[src/rtl/accum_sched.sv]
// accum_sched: two-requester round-robin scheduler that loads 1-3 operands,
// streams them into an external 3-slot accumulator, captures the slot
// outputs and presents them as one operand set to a downstream consumer.
module accum_sched #(
    parameter int DATA_W = 8
) (
    input  logic              clk,
    input  logic              reset,
    input  logic              req0_valid,
    output logic              req0_ready,
    input  logic [DATA_W-1:0] req0_data,
    input  logic [1:0]        req0_len,
    input  logic              req1_valid,
    output logic              req1_ready,
    input  logic [DATA_W-1:0] req1_data,
    input  logic [1:0]        req1_len,
    output logic              acc_put,
    output logic [DATA_W-1:0] acc_value,
    input  logic [DATA_W-1:0] acc_r0,
    input  logic [DATA_W-1:0] acc_r1,
    input  logic [DATA_W-1:0] acc_r2,
    output logic              op_valid,
    input  logic              op_ready,
    output logic [DATA_W-1:0] op_a,
    output logic [DATA_W-1:0] op_b,
    output logic [DATA_W-1:0] op_c,
    output logic [1:0]        op_count,
    output logic              op_src,
    output logic              busy
);

    typedef enum logic [2:0] {
        IDLE, LOAD, STREAM, DRAIN, CAPTURE, PRESENT
    } state_t;

    state_t            state_q, state_d;
    logic              grant_q, grant_d;
    logic              prio_q, prio_d;      // requester that wins a tie
    logic [1:0]        len_q, len_d;
    logic [1:0]        cnt_q, cnt_d;        // load slot / stream index
    logic [DATA_W-1:0] buf_q [3];
    logic [DATA_W-1:0] buf_d [3];
    logic              acc_put_q, acc_put_d;
    logic [DATA_W-1:0] acc_value_q, acc_value_d;
    logic [DATA_W-1:0] op_a_q, op_a_d, op_b_q, op_b_d, op_c_q, op_c_d;
    logic [1:0]        op_count_q, op_count_d;
    logic              op_src_q, op_src_d;

    logic              win;
    logic [1:0]        win_len;
    logic              sel_valid;
    logic [DATA_W-1:0] sel_data;

    assign sel_valid  = grant_q ? req1_valid : req0_valid;
    assign sel_data   = grant_q ? req1_data  : req0_data;
    assign req0_ready = (state_q == LOAD) && !grant_q;
    assign req1_ready = (state_q == LOAD) &&  grant_q;
    assign busy       = (state_q != IDLE);
    assign op_valid   = (state_q == PRESENT);
    assign acc_put    = acc_put_q;
    assign acc_value  = acc_value_q;
    assign op_a       = op_a_q;
    assign op_b       = op_b_q;
    assign op_c       = op_c_q;
    assign op_count   = op_count_q;
    assign op_src     = op_src_q;

    // Next-state, arbitration, buffering and registered-output computation.
    always_comb begin
        state_d     = state_q;
        grant_d     = grant_q;
        prio_d      = prio_q;
        len_d       = len_q;
        cnt_d       = cnt_q;
        buf_d       = buf_q;
        acc_put_d   = 1'b0;
        acc_value_d = '0;
        op_a_d      = op_a_q;
        op_b_d      = op_b_q;
        op_c_d      = op_c_q;
        op_count_d  = op_count_q;
        op_src_d    = op_src_q;
        win         = (req0_valid && req1_valid) ? prio_q : req1_valid;
        win_len     = win ? req1_len : req0_len;

        case (state_q)
            IDLE: begin
                if (req0_valid || req1_valid) begin
                    grant_d = win;
                    prio_d  = ~win;
                    len_d   = (win_len == 2'd0) ? 2'd1 : win_len;
                    cnt_d   = 2'd0;
                    state_d = LOAD;
                end
            end
            LOAD: begin
                if (sel_valid) begin
                    buf_d[cnt_q] = sel_data;
                    if (cnt_q == len_q - 2'd1) begin
                        // First put is registered on the way into STREAM so
                        // the put burst starts exactly with the state.
                        cnt_d       = 2'd0;
                        acc_put_d   = 1'b1;
                        acc_value_d = buf_d[0];
                        state_d     = STREAM;
                    end else begin
                        cnt_d = cnt_q + 2'd1;
                    end
                end
            end
            STREAM: begin
                if (cnt_q == len_q - 2'd1) begin
                    cnt_d   = 2'd0;
                    state_d = DRAIN;
                end else begin
                    cnt_d       = cnt_q + 2'd1;
                    acc_put_d   = 1'b1;
                    acc_value_d = buf_q[cnt_q + 2'd1];
                end
            end
            DRAIN: begin
                state_d = CAPTURE;
            end
            CAPTURE: begin
                // Slots beyond the transaction length hold stale data; zero them.
                op_a_d     = acc_r0;
                op_b_d     = (len_q >= 2'd2) ? acc_r1 : '0;
                op_c_d     = (len_q == 2'd3) ? acc_r2 : '0;
                op_count_d = len_q;
                op_src_d   = grant_q;
                state_d    = PRESENT;
            end
            PRESENT: begin
                if (op_ready) begin
                    state_d = IDLE;
                end
            end
            default: begin
                state_d = IDLE;
            end
        endcase
    end

    // State and output registers with synchronous active-low reset.
    always_ff @(posedge clk) begin
        if (!reset) begin
            state_q     <= IDLE;
            grant_q     <= 1'b0;
            prio_q      <= 1'b0;
            len_q       <= 2'd1;
            cnt_q       <= 2'd0;
            buf_q       <= '{default: '0};
            acc_put_q   <= 1'b0;
            acc_value_q <= '0;
            op_a_q      <= '0;
            op_b_q      <= '0;
            op_c_q      <= '0;
            op_count_q  <= 2'd0;
            op_src_q    <= 1'b0;
        end else begin
            state_q     <= state_d;
            grant_q     <= grant_d;
            prio_q      <= prio_d;
            len_q       <= len_d;
            cnt_q       <= cnt_d;
            buf_q       <= buf_d;
            acc_put_q   <= acc_put_d;
            acc_value_q <= acc_value_d;
            op_a_q      <= op_a_d;
            op_b_q      <= op_b_d;
            op_c_q      <= op_c_d;
            op_count_q  <= op_count_d;
            op_src_q    <= op_src_d;
        end
    end

endmodule

[config.mk]
export PLATFORM = ihp-sg13g2
export DESIGN_NAME = accum_sched
export DESIGN_NICKNAME = d
export VERILOG_FILES = /design/src/rtl/accum_sched.sv
export SDC_FILE = /design/constraint.sdc
export NUM_CORES = 1
export LEC_CHECK = 0
export ABC_AREA = 0
export BUFFER_PORTS_ARGS = -buffer_cell sg13g2_buf_2
export CELL_PAD_IN_SITES_DETAIL_PLACEMENT = 0
export CELL_PAD_IN_SITES_GLOBAL_PLACEMENT = 1
export CORE_MARGIN = 20
export CORE_UTILIZATION = 35
export CTS_CLUSTER_SIZE = 4
export DETAILED_ROUTE_END_ITERATION = 7
export GPL_ROUTABILITY_DRIVEN = 0
export PLACE_DENSITY = 0.71
export SLEW_MARGIN = 20
export SYNTH_ARGS = -nofsm -noshare
export SYNTH_HDL_FRONTEND = slang
export SYNTH_SLANG_ARGS = --single-unit
[constraint.sdc]
create_clock -name clk -period 1.1 [get_ports clk]
set_input_delay 0.275 -clock clk [delete_from_list [all_inputs] [get_ports clk]]
set_output_delay 0.275 -clock clk [all_outputs]
set_load 0.005 [all_outputs]
==> results of run 1 <==
-- power by group --
part / switching [mW] / internal, mW
Combinational: 0.480 / 0.482
Sequential: 0.0632 / 3.55
Clock: 0.744 / 1.12
Total: 1.29 / 5.16
-- per-stage QoR --
step	TNS (ns)	setup WS [ns]	instances	power, mW	util
after floorplan	0	0.00173	463	4.16	-
after global placement	-0.189	-0.0207	591	4.48	0.456
after detailed placement	-0.591	-0.0632	591	4.49	0.456
after CTS	-1.35	-0.113	634	6.45	0.490
after global routing	-2.27	-0.165	637	6.72	0.495
final	-0.310	-0.0985	637	6.44	0.495
-- worst max-delay path: stages (launching register included) --
cell,delay [ns]
dfrbpq_2,0.21
buf_2,0.09
nor2b_2,0.06
and3_1,0.14
buf_2,0.09
-- worst min path at each step --
stage                          from       to  slack (ns)
after floorplan             op_c[0]  op_c[0]        0.28
after global placement      op_b[4]  op_b[4]        0.28
after detailed placement    op_c[7]  op_c[7]        0.29
after CTS                 acc_r0[4]  op_a[4]        0.09
after global routing      acc_r0[2]  op_a[2]        0.09
final                     acc_r0[4]  op_a[4]        0.11
-- sequential cells by signal, indices dropped and copies added (netlist names) --
name,flops
op_src,1
cnt_q,2
acc_value,8
op_c,8
op_b,8
op_a,8
prio_q,1
buf_q,24
len_q,2
acc_put,1
grant_q,1
state_q,3
op_count,2
-- kinds of logic (layout without fill, tap and decap cells) --
group | Yosys count | after routing | share of synthesized area
and+or+nand+nor | 201 | 201 | 0.266
DFF | 69 | 69 | 0.516
AOI/OAI and AO/OA | 58 | 58 | 0.0888
buffers and inverters | 36 | 210 | 0.0459
muxes | 28 | 28 | 0.0778
xor gates and xnor gates | 2 | 2 | 0.00443
other | 1 | 69 | 0.00111
-- synthesized netlist by cell type --
cell type,n,area (sq um)
nand4_1,4,43.5
o21ai_1,5,45.4
nor4_1,3,32.7
tiehi,1,7.26
buf_1,18,131
nor2_2,1,10.9
or4_1,1,14.5
buf_8,1,23.6
and2_1,2,18.1
a21o_1,11,140
nand2_1,49,356
mux2_2,1,20.0
nand3_1,21,191
inv_1,6,32.7
nor3_1,37,336
a22oi_1,9,97.6
nor2b_2,1,12.7
nor2b_1,32,290
inv_2,1,7.26
nand2b_1,9,81.6
nor2_1,31,225
and3_1,3,38.1
nand3b_1,1,12.7
or2_1,2,18.1
buf_2,7,63.5
buf_4,3,43.5
mux2_1,27,490
dfrbpq_1,69,3380
xnor2_1,2,29.0
nor3_2,4,65.3
a21oi_1,33,299
-- layer usage --
metal	up-vias	global-route usage	routed length (um)
Metal1	1810	-	-
Metal2	1488	0.161	7890
Metal3	31	0.104	6410
Metal4	0	0.000146	183
Metal5	-	0	0
-- repair_timing --
item	in CTS	in global routing
pin swaps	7	4
cloned	0	0
endpoints found under the setup margin	5	65
gates resized for setup	11	20
setup buffers	16	7
-- cell usage in the layout (no fill, tap or decap), types with 2 or more instances in the layout --
master,count
nand3_1,21
a21oi_1,33
tiehi,69
a21o_1,11
dfrbpq_2,5
buf_4,8
o21ai_1,5
buf_2,110
mux2_2,3
nand2b_1,7
nor2_2,4
dfrbpq_1,64
nor4_1,3
nor2b_1,32
nand2_1,48
nor3_1,35
buf_8,23
buf_1,51
nand2b_2,2
mux2_1,25
nor3_2,6
and3_1,3
or2_1,2
inv_1,17
nor2_1,28
a22oi_1,9
nand4_1,4
xnor2_1,2
-- final cells by class --
cell class	instances	area, sq um
fill	1117	9110
sequential	69	3390
multi-input combinational	289	2910
timing repair buffer	175	1630
tie	69	501
clock buffer	17	392
clock inverter	11	59.9
inverter	7	39.9
==> flow_metrics.env, run 1 <==
export IMPL_cts_buffers_inserted=17
export IMPL_required_ns=0.82
export IMPL_min_path_cells=3
export IMPL_slew_headroom=0.925
export IMPL_drv_slew=0
export IMPL_whs_ns=0.113
export IMPL_taps=0
export IMPL_rrSetupSlack_ns=-0.01
export IMPL_diodes=0
export IMPL_core_area_sq_um=18000
export IMPL_timing_rr_start="state_q[1]"
export IMPL_finalCriticalPeriod_ns=1.20
export IMPL_drv_fanout=1
export IMPL_syn_avg_cell_area_sq_um=16.6
export IMPL_yosys_warnings=1
export IMPL_crit_start="state_q[1]"
export IMPL_num_io_pins=89
export IMPL_cts_hold_buf=0
export IMPL_maxCapViolations=0
export IMPL_hpwlAfterDp_mm=11.2
export IMPL_start_kind="flip-flop"
export IMPL_cts_tree="done"
export IMPL_cts_max_level=4
export IMPL_antenna_found_initial=0
export IMPL_postSynthCellCount=395
export IMPL_violations="fanout limit, setup timing"
export IMPL_hp_class="in -> reg"
export IMPL_powerDensity_nw_per_um2=722
export IMPL_vdd_drop_max_mv=16.3
export IMPL_yosysSeqAreaShare=0.516
export IMPL_die_h_um=177
export IMPL_dieArea_sq_um=31300
export IMPL_setup_slack_ns=-0.0985
export IMPL_critPathCapture="req1_ready"
export IMPL_dpl_instance_area_sq_um=8230
export IMPL_first_global_vias=3559
export IMPL_final_area_sq_um=8930
export IMPL_fmaxAchievable_ghz=0.834
export IMPL_p_leak_nw=605
export IMPL_outcome="complete, but fails checks"
export IMPL_dr_pass1_iters=4
export IMPL_crit_arrival_ns=0.92
export IMPL_grt_first_pass_wirelength_mm=22.9
export IMPL_grt_max_degree=17
export IMPL_cts_clk_slew_worst_paths_ns=0.03
export IMPL_vias=3329
export IMPL_viasPerCell=5.23
export IMPL_grt_ovfl_total=0
export IMPL_placementRows=35
export IMPL_crit_path_end_kind="primary output"
export IMPL_drt_first_iter_violations=111
export IMPL_initial_core_util=0.363
export IMPL_rsz0062_at_grt="yes"
export IMPL_clock_latency_ns=0.33
export IMPL_area_growth_syn_to_layout_pct=36.2
export IMPL_worstSetupPathType="reg -> out"
export IMPL_nNetsFinal=677
export IMPL_ant_nets=0
export IMPL_clockBufferDepth=2
export IMPL_drive_above_1_share=0.259
export IMPL_die_w_um=177
export IMPL_finalSetupViolations=6
export IMPL_synth_distinct_cells=31
export IMPL_rr_worst_depth=8
export IMPL_clock_skew_ns=0.00352
export IMPL_clock_sinks=69
export IMPL_grt_total_usage=0.0647
export IMPL_crit_fanout=6
export IMPL_syn_area_sq_um=6560
export IMPL_tightest_slew_ns=0.189
export IMPL_cts_root_buf="buf_4"
export IMPL_hold_violations=0
export IMPL_wl_per_cell_um=22.7
export IMPL_routed_wl_mm=14.5
export IMPL_fin_crit_sh=1.09
export IMPL_reg2reg_to="buf_q[11]"
export IMPL_drc=0
export IMPL_port_buffers=88
export IMPL_ys_seq_elements=69
Power figures use the tool's default switching activity.
==> inputs of run 2 (changes only) <==
- SKIP_CTS_REPAIR_TIMING: default -> 1
==> flow_metrics.env, run 2 (synthesized netlist as in run 1, its figures left out) <==
export IMPL_dr_pass1_iters=4
export IMPL_drc=0
export IMPL_finalSetupViolations=15
export IMPL_final_area_sq_um=8970
export IMPL_maxCapViolations=0
export IMPL_core_area_sq_um=18000
export IMPL_finalCriticalPeriod_ns=1.20
export IMPL_p_leak_nw=604
export IMPL_routed_wl_mm=14.4
export IMPL_final_cell_mix="buf_2 (108), tiehi (69), dfrbpq_1 (65)"
export IMPL_die_h_um=177
export IMPL_cts_clk_slew_worst_paths_ns=0.03
export IMPL_hpwlAfterDp_mm=11.2
export IMPL_maxUsedRoutingLayer="Metal4"
export IMPL_top_register="buf_q"
export IMPL_drt_metal2_wl_mm=7.86
export IMPL_cts_tree="done"
export IMPL_cts_root_buf="buf_4"
export IMPL_nNetsFinal=680
export IMPL_drv_slew=0
export IMPL_grt_first_pass_wirelength_mm=22.4
export IMPL_dieArea_sq_um=31300
export IMPL_outcome="complete, but fails checks"
export IMPL_wl_metal4_um=233
export IMPL_viasPerCell=5.18
export IMPL_powerDensity_nw_per_um2=718
export IMPL_crit_arrival_ns=0.93
export IMPL_cts_buffers_inserted=17
export IMPL_taps=0
export IMPL_antenna_found_initial=0
export IMPL_dr_wl_metal3_mm=6.32
export IMPL_start_kind="flip-flop"
export IMPL_min_path_cells=3
export IMPL_reg2reg_to="acc_value[6]"
export IMPL_initial_core_util=0.363
export IMPL_clock_sinks=69
export IMPL_area_growth_syn_to_layout_pct=36.8
export IMPL_rr_worst_depth=7
export IMPL_crit_path_end_kind="primary output"
export IMPL_finalSetupTns_ns=-0.444
export IMPL_clock_latency_ns=0.33
export IMPL_drive_above_1_share=0.253
export IMPL_critPathCapture="req1_ready"
export IMPL_wl_per_cell_um=22.5
export IMPL_hold_violations=0
export IMPL_drt_first_iter_violations=108
export IMPL_fin_crit_sh=1.09
export IMPL_tightest_slew_ns=0.187
export IMPL_largest_register_ff_count=24
export IMPL_placementRows=35
export IMPL_grt_max_degree=17
export IMPL_die_w_um=177
export IMPL_drv_fanout=1
export IMPL_grt_total_usage=0.0633
export IMPL_rsz0062_at_grt="yes"
export IMPL_hp_class="in -> reg"
export IMPL_dpl_instance_area_sq_um=8230
export IMPL_worstSetupPathType="reg -> out"
export IMPL_cts_max_level=4
export IMPL_grt_ovfl_total=0
export IMPL_fmaxAchievable_ghz=0.831
export IMPL_rrSetupSlack_ns=-0.02
export IMPL_ant_nets=0
export IMPL_vias=3313
export IMPL_violations="fanout limit, setup timing"
export IMPL_vdd_drop_max_mv=10.5
export IMPL_first_global_vias=3486
export IMPL_crit_fanout=5
export IMPL_crit_start="state_q[0]"
export IMPL_port_buffers=88
export IMPL_timing_rr_start="state_q[0]"
export IMPL_diodes=0
export IMPL_power_total_mw=6.44
export IMPL_slew_headroom=0.925
export IMPL_final_common_cell="buf_2"
export IMPL_setup_slack_ns=-0.104
export IMPL_clock_skew_ns=0.00409
export IMPL_clockBufferDepth=2
export IMPL_required_ns=0.82
export IMPL_num_io_pins=89
[run 2: cell count changes in the layout (fill, tap and decap cells not counted), moves of 3 or more]
cell	before	now
nor2_2	4	1
nor2_1	28	31
nor2b_1	32	28
nor2b_2	1	5
buf_1	51	58
[run 2: worst min path at each step]
stage	to	slack [ns]	from
finish	op_a[4]	0.11	acc_r0[4]
floorplan	op_c[0]	0.28	op_c[0]
global placement	op_b[4]	0.28	op_b[4]
CTS	op_a[4]	0.09	acc_r0[4]
detailed placement	op_c[7]	0.29	op_c[7]
global route	op_a[2]	0.08	acc_r0[2]
[run 2: cell type report]
class                           instances  area [sq um]
Multi-Input combinational cell        289          2930
Tie cell                               69           501
Inverter                                7          39.9
Timing Repair Buffer                  178          1660
Sequential cell                        69          3390
Clock inverter                         11          59.9
Clock buffer                           17           392
Fill cell                            1110          9070
[run 2: stage by stage]
| step | setup slack, ns | hold WS (ns) | util | std cells |
|---|---|---|---|---|
| floorplan | 0.00173 | 0.281 | - | 463 |
| global placement | -0.0207 | 0.280 | 0.456 | 591 |
| detailed placement | -0.0632 | 0.286 | 0.456 | 591 |
| CTS | -0.265 | 0.0876 | 0.481 | 619 |
| global route | -0.152 | 0.0841 | 0.497 | 640 |
| finish | -0.104 | 0.114 | 0.497 | 640 |
[run 2: layer usage]
metal / up-vias / track usage
Metal5: - / 0
Metal4: 0 / 0
Metal3: 36 / 0.103
Metal2: 1459 / 0.156
Metal1: 1818 / -
[run 2: worst max-delay path, stage by stage, from the launching register on]
cell      delay [ns]
dfrbpq_2        0.21
nor2b_2         0.13
and3_1          0.16
buf_2           0.09
[run 2: report_power, final]
| group | total (mW) | switching, mW | internal [mW] |
|---|---|---|---|
| registers | 3.61 | 0.0648 | 3.55 |
| logic | 0.961 | 0.480 | 0.482 |
| clock network | 1.87 | 0.742 | 1.12 |
==> inputs of run 3 (changes only) <==
- BUFFER_PORTS_ARGS: -buffer_cell sg13g2_buf_2 -> default
- DONT_BUFFER_PORTS: default -> 1
- PLACE_DENSITY: 0.71 -> 0.63
==> flow_metrics.env, run 3 (synthesized netlist as in run 1, its figures left out) <==
export IMPL_outcome="complete, but fails checks"
export IMPL_violations="fanout limit, setup timing"
export IMPL_dr_wl_metal3_mm=6.22
export IMPL_routed_wl_mm=14.1
export IMPL_cp_cell_sequence="buf_8, nand2b_2, nor3_2, buf_2"
export IMPL_area_growth_syn_to_layout_pct=27.3
export IMPL_wl_metal4_um=114
export IMPL_core_area_sq_um=18000
export IMPL_ant_nets=0
export IMPL_die_w_um=177
export IMPL_num_io_pins=89
export IMPL_fmaxAchievable_ghz=0.807
export IMPL_vdd_drop_max_mv=9.23
export IMPL_cp_top_family="simple AND/OR/NAND/NOR gates"
export IMPL_rrSetupSlack_ns=-0.07
export IMPL_slowest_delay_ns=0.20
export IMPL_cts_root_buf="buf_4"
export IMPL_final_cell_mix="tiehi (69), dfrbpq_1 (65), nand2_1 (49)"
export IMPL_switchingPower_mw=1.26
export IMPL_rsz0062_at_grt="yes"
export IMPL_finalCriticalPeriod_ns=1.24
export IMPL_finalSetupViolations=12
export IMPL_crit_buf_inv=2
export IMPL_nNetsFinal=584
export IMPL_drt_first_iter_violations=131
export IMPL_drive_above_1_share=0.175
export IMPL_hp_class="in -> reg"
export IMPL_grt_max_degree=17
export IMPL_initial_core_util=0.363
export IMPL_switching_share=0.198
export IMPL_grt_ovfl_total=0
export IMPL_drv_slew=0
export IMPL_cts_buffers_inserted=17
export IMPL_grt_first_pass_wirelength_mm=21.4
export IMPL_setup_slack_ns=-0.139
export IMPL_maxCapViolations=0
export IMPL_clock_latency_ns=0.34
export IMPL_hold_violations=0
export IMPL_crit_fanout=4
export IMPL_placementRows=35
export IMPL_drv_fanout=1
export IMPL_placed_cells=496
export IMPL_vias=2988
export IMPL_cts_tree="done"
export IMPL_crit_arrival_ns=0.96
export IMPL_finalNonFillerCells=544
export IMPL_drt_metal2_wl_mm=7.76
export IMPL_pwr_share_seq=0.567
export IMPL_clockBufferDepth=2
export IMPL_power_frac_comb=0.139
export IMPL_wl_per_cell_um=25.9
export IMPL_first_global_vias=3153
export IMPL_die_h_um=177
export IMPL_powerDensity_nw_per_um2=762
export IMPL_slowest_stage="dfrbpq_2"
export IMPL_cts_clk_slew_worst_paths_ns=0.03
export IMPL_fin_crit_sh=1.13
export IMPL_pwr_share_clk=0.294
export IMPL_final_common_cell="tiehi"
export IMPL_largest_register_ff_count=24
export IMPL_top_register="buf_q"
export IMPL_intPower_mw=5.10
export IMPL_start_kind="flip-flop"
export IMPL_viasPerCell=5.49
export IMPL_grt_total_usage=0.0625
export IMPL_diodes=0
export IMPL_antenna_found_initial=0
export IMPL_taps=0
export IMPL_slew_headroom=0.923
export IMPL_worstSetupPathType="reg -> out"
export IMPL_dr_pass1_iters=4
export IMPL_hpwlAfterDp_mm=10.9
export IMPL_clock_sinks=69
export IMPL_p_leak_nw=646
export IMPL_required_ns=0.82
export IMPL_dieArea_sq_um=31300
export IMPL_crit_path_end_kind="primary output"
export IMPL_tightest_slew_ns=0.192
export IMPL_cts_max_level=4
export IMPL_power_total_mw=6.36
export IMPL_port_buffers=0
export IMPL_clock_skew_ns=0.00541
export IMPL_drc=0
==> run 3: changes by cell type in the layout (fill, tap and decap cells not counted), sizes merged <==
cell / change
dlygate4sd3: +1
buf: -97
==> run 3: cell type report <==
cell class                      count  area [sq um]
Fill cell                        1096          9690
Sequential cell                    69          3390
Multi-Input combinational cell    289          3030
Timing Repair Buffer               82           936
Tie cell                           69           501
Clock buffer                       17           392
Clock inverter                     11          59.9
Inverter                            7          41.7
==> run 3: final timing paths <==
| kind | depth (start not counted) | to | from |
|---|---|---|---|
| max | 4 | req0_ready | state_q[1] |
| min | 2 | op_a[1] | acc_r0[1] |
| max reg2reg | 8 | acc_value[4] | state_q[1] |
| min reg2reg | 2 | buf_q[5] | buf_q[5] |
==> run 3: through the flow <==
stage	setup TNS, ns	worst slack, ns	util	cell area [sq um]	hold WS, ns
floorplan	0	0.00173	-	7050	0.281
global placement	-0.730	-0.111	0.411	7420	0.295
detailed placement	-0.373	-0.0705	0.411	7420	0.299
CTS	-1.36	-0.339	0.436	7870	0.0156
global route	-2.40	-0.209	0.463	8340	0.0192
finish	-0.904	-0.139	0.463	8340	0.0460
==> run 3: power groups by stage <==
stage                     clock network [mW]  registers [mW]  logic, mW
after floorplan                            0            3.61      0.546
after global placement                     0            3.64      0.772
after detailed placement                   0            3.64      0.775
after CTS                               1.93            3.61      0.779
after global routing                    2.04            3.61      0.976
final                                   1.87            3.60      0.883
==> run 3: layer usage <==
layer | share of wire | vias up | track usage
Metal5 | 0 | - | 0
Metal4 | 0.0081 | 0 | 0
Metal1 | - | 1632 | -
Metal2 | 0.55 | 1330 | 0.154
Metal3 | 0.44 | 26 | 0.102
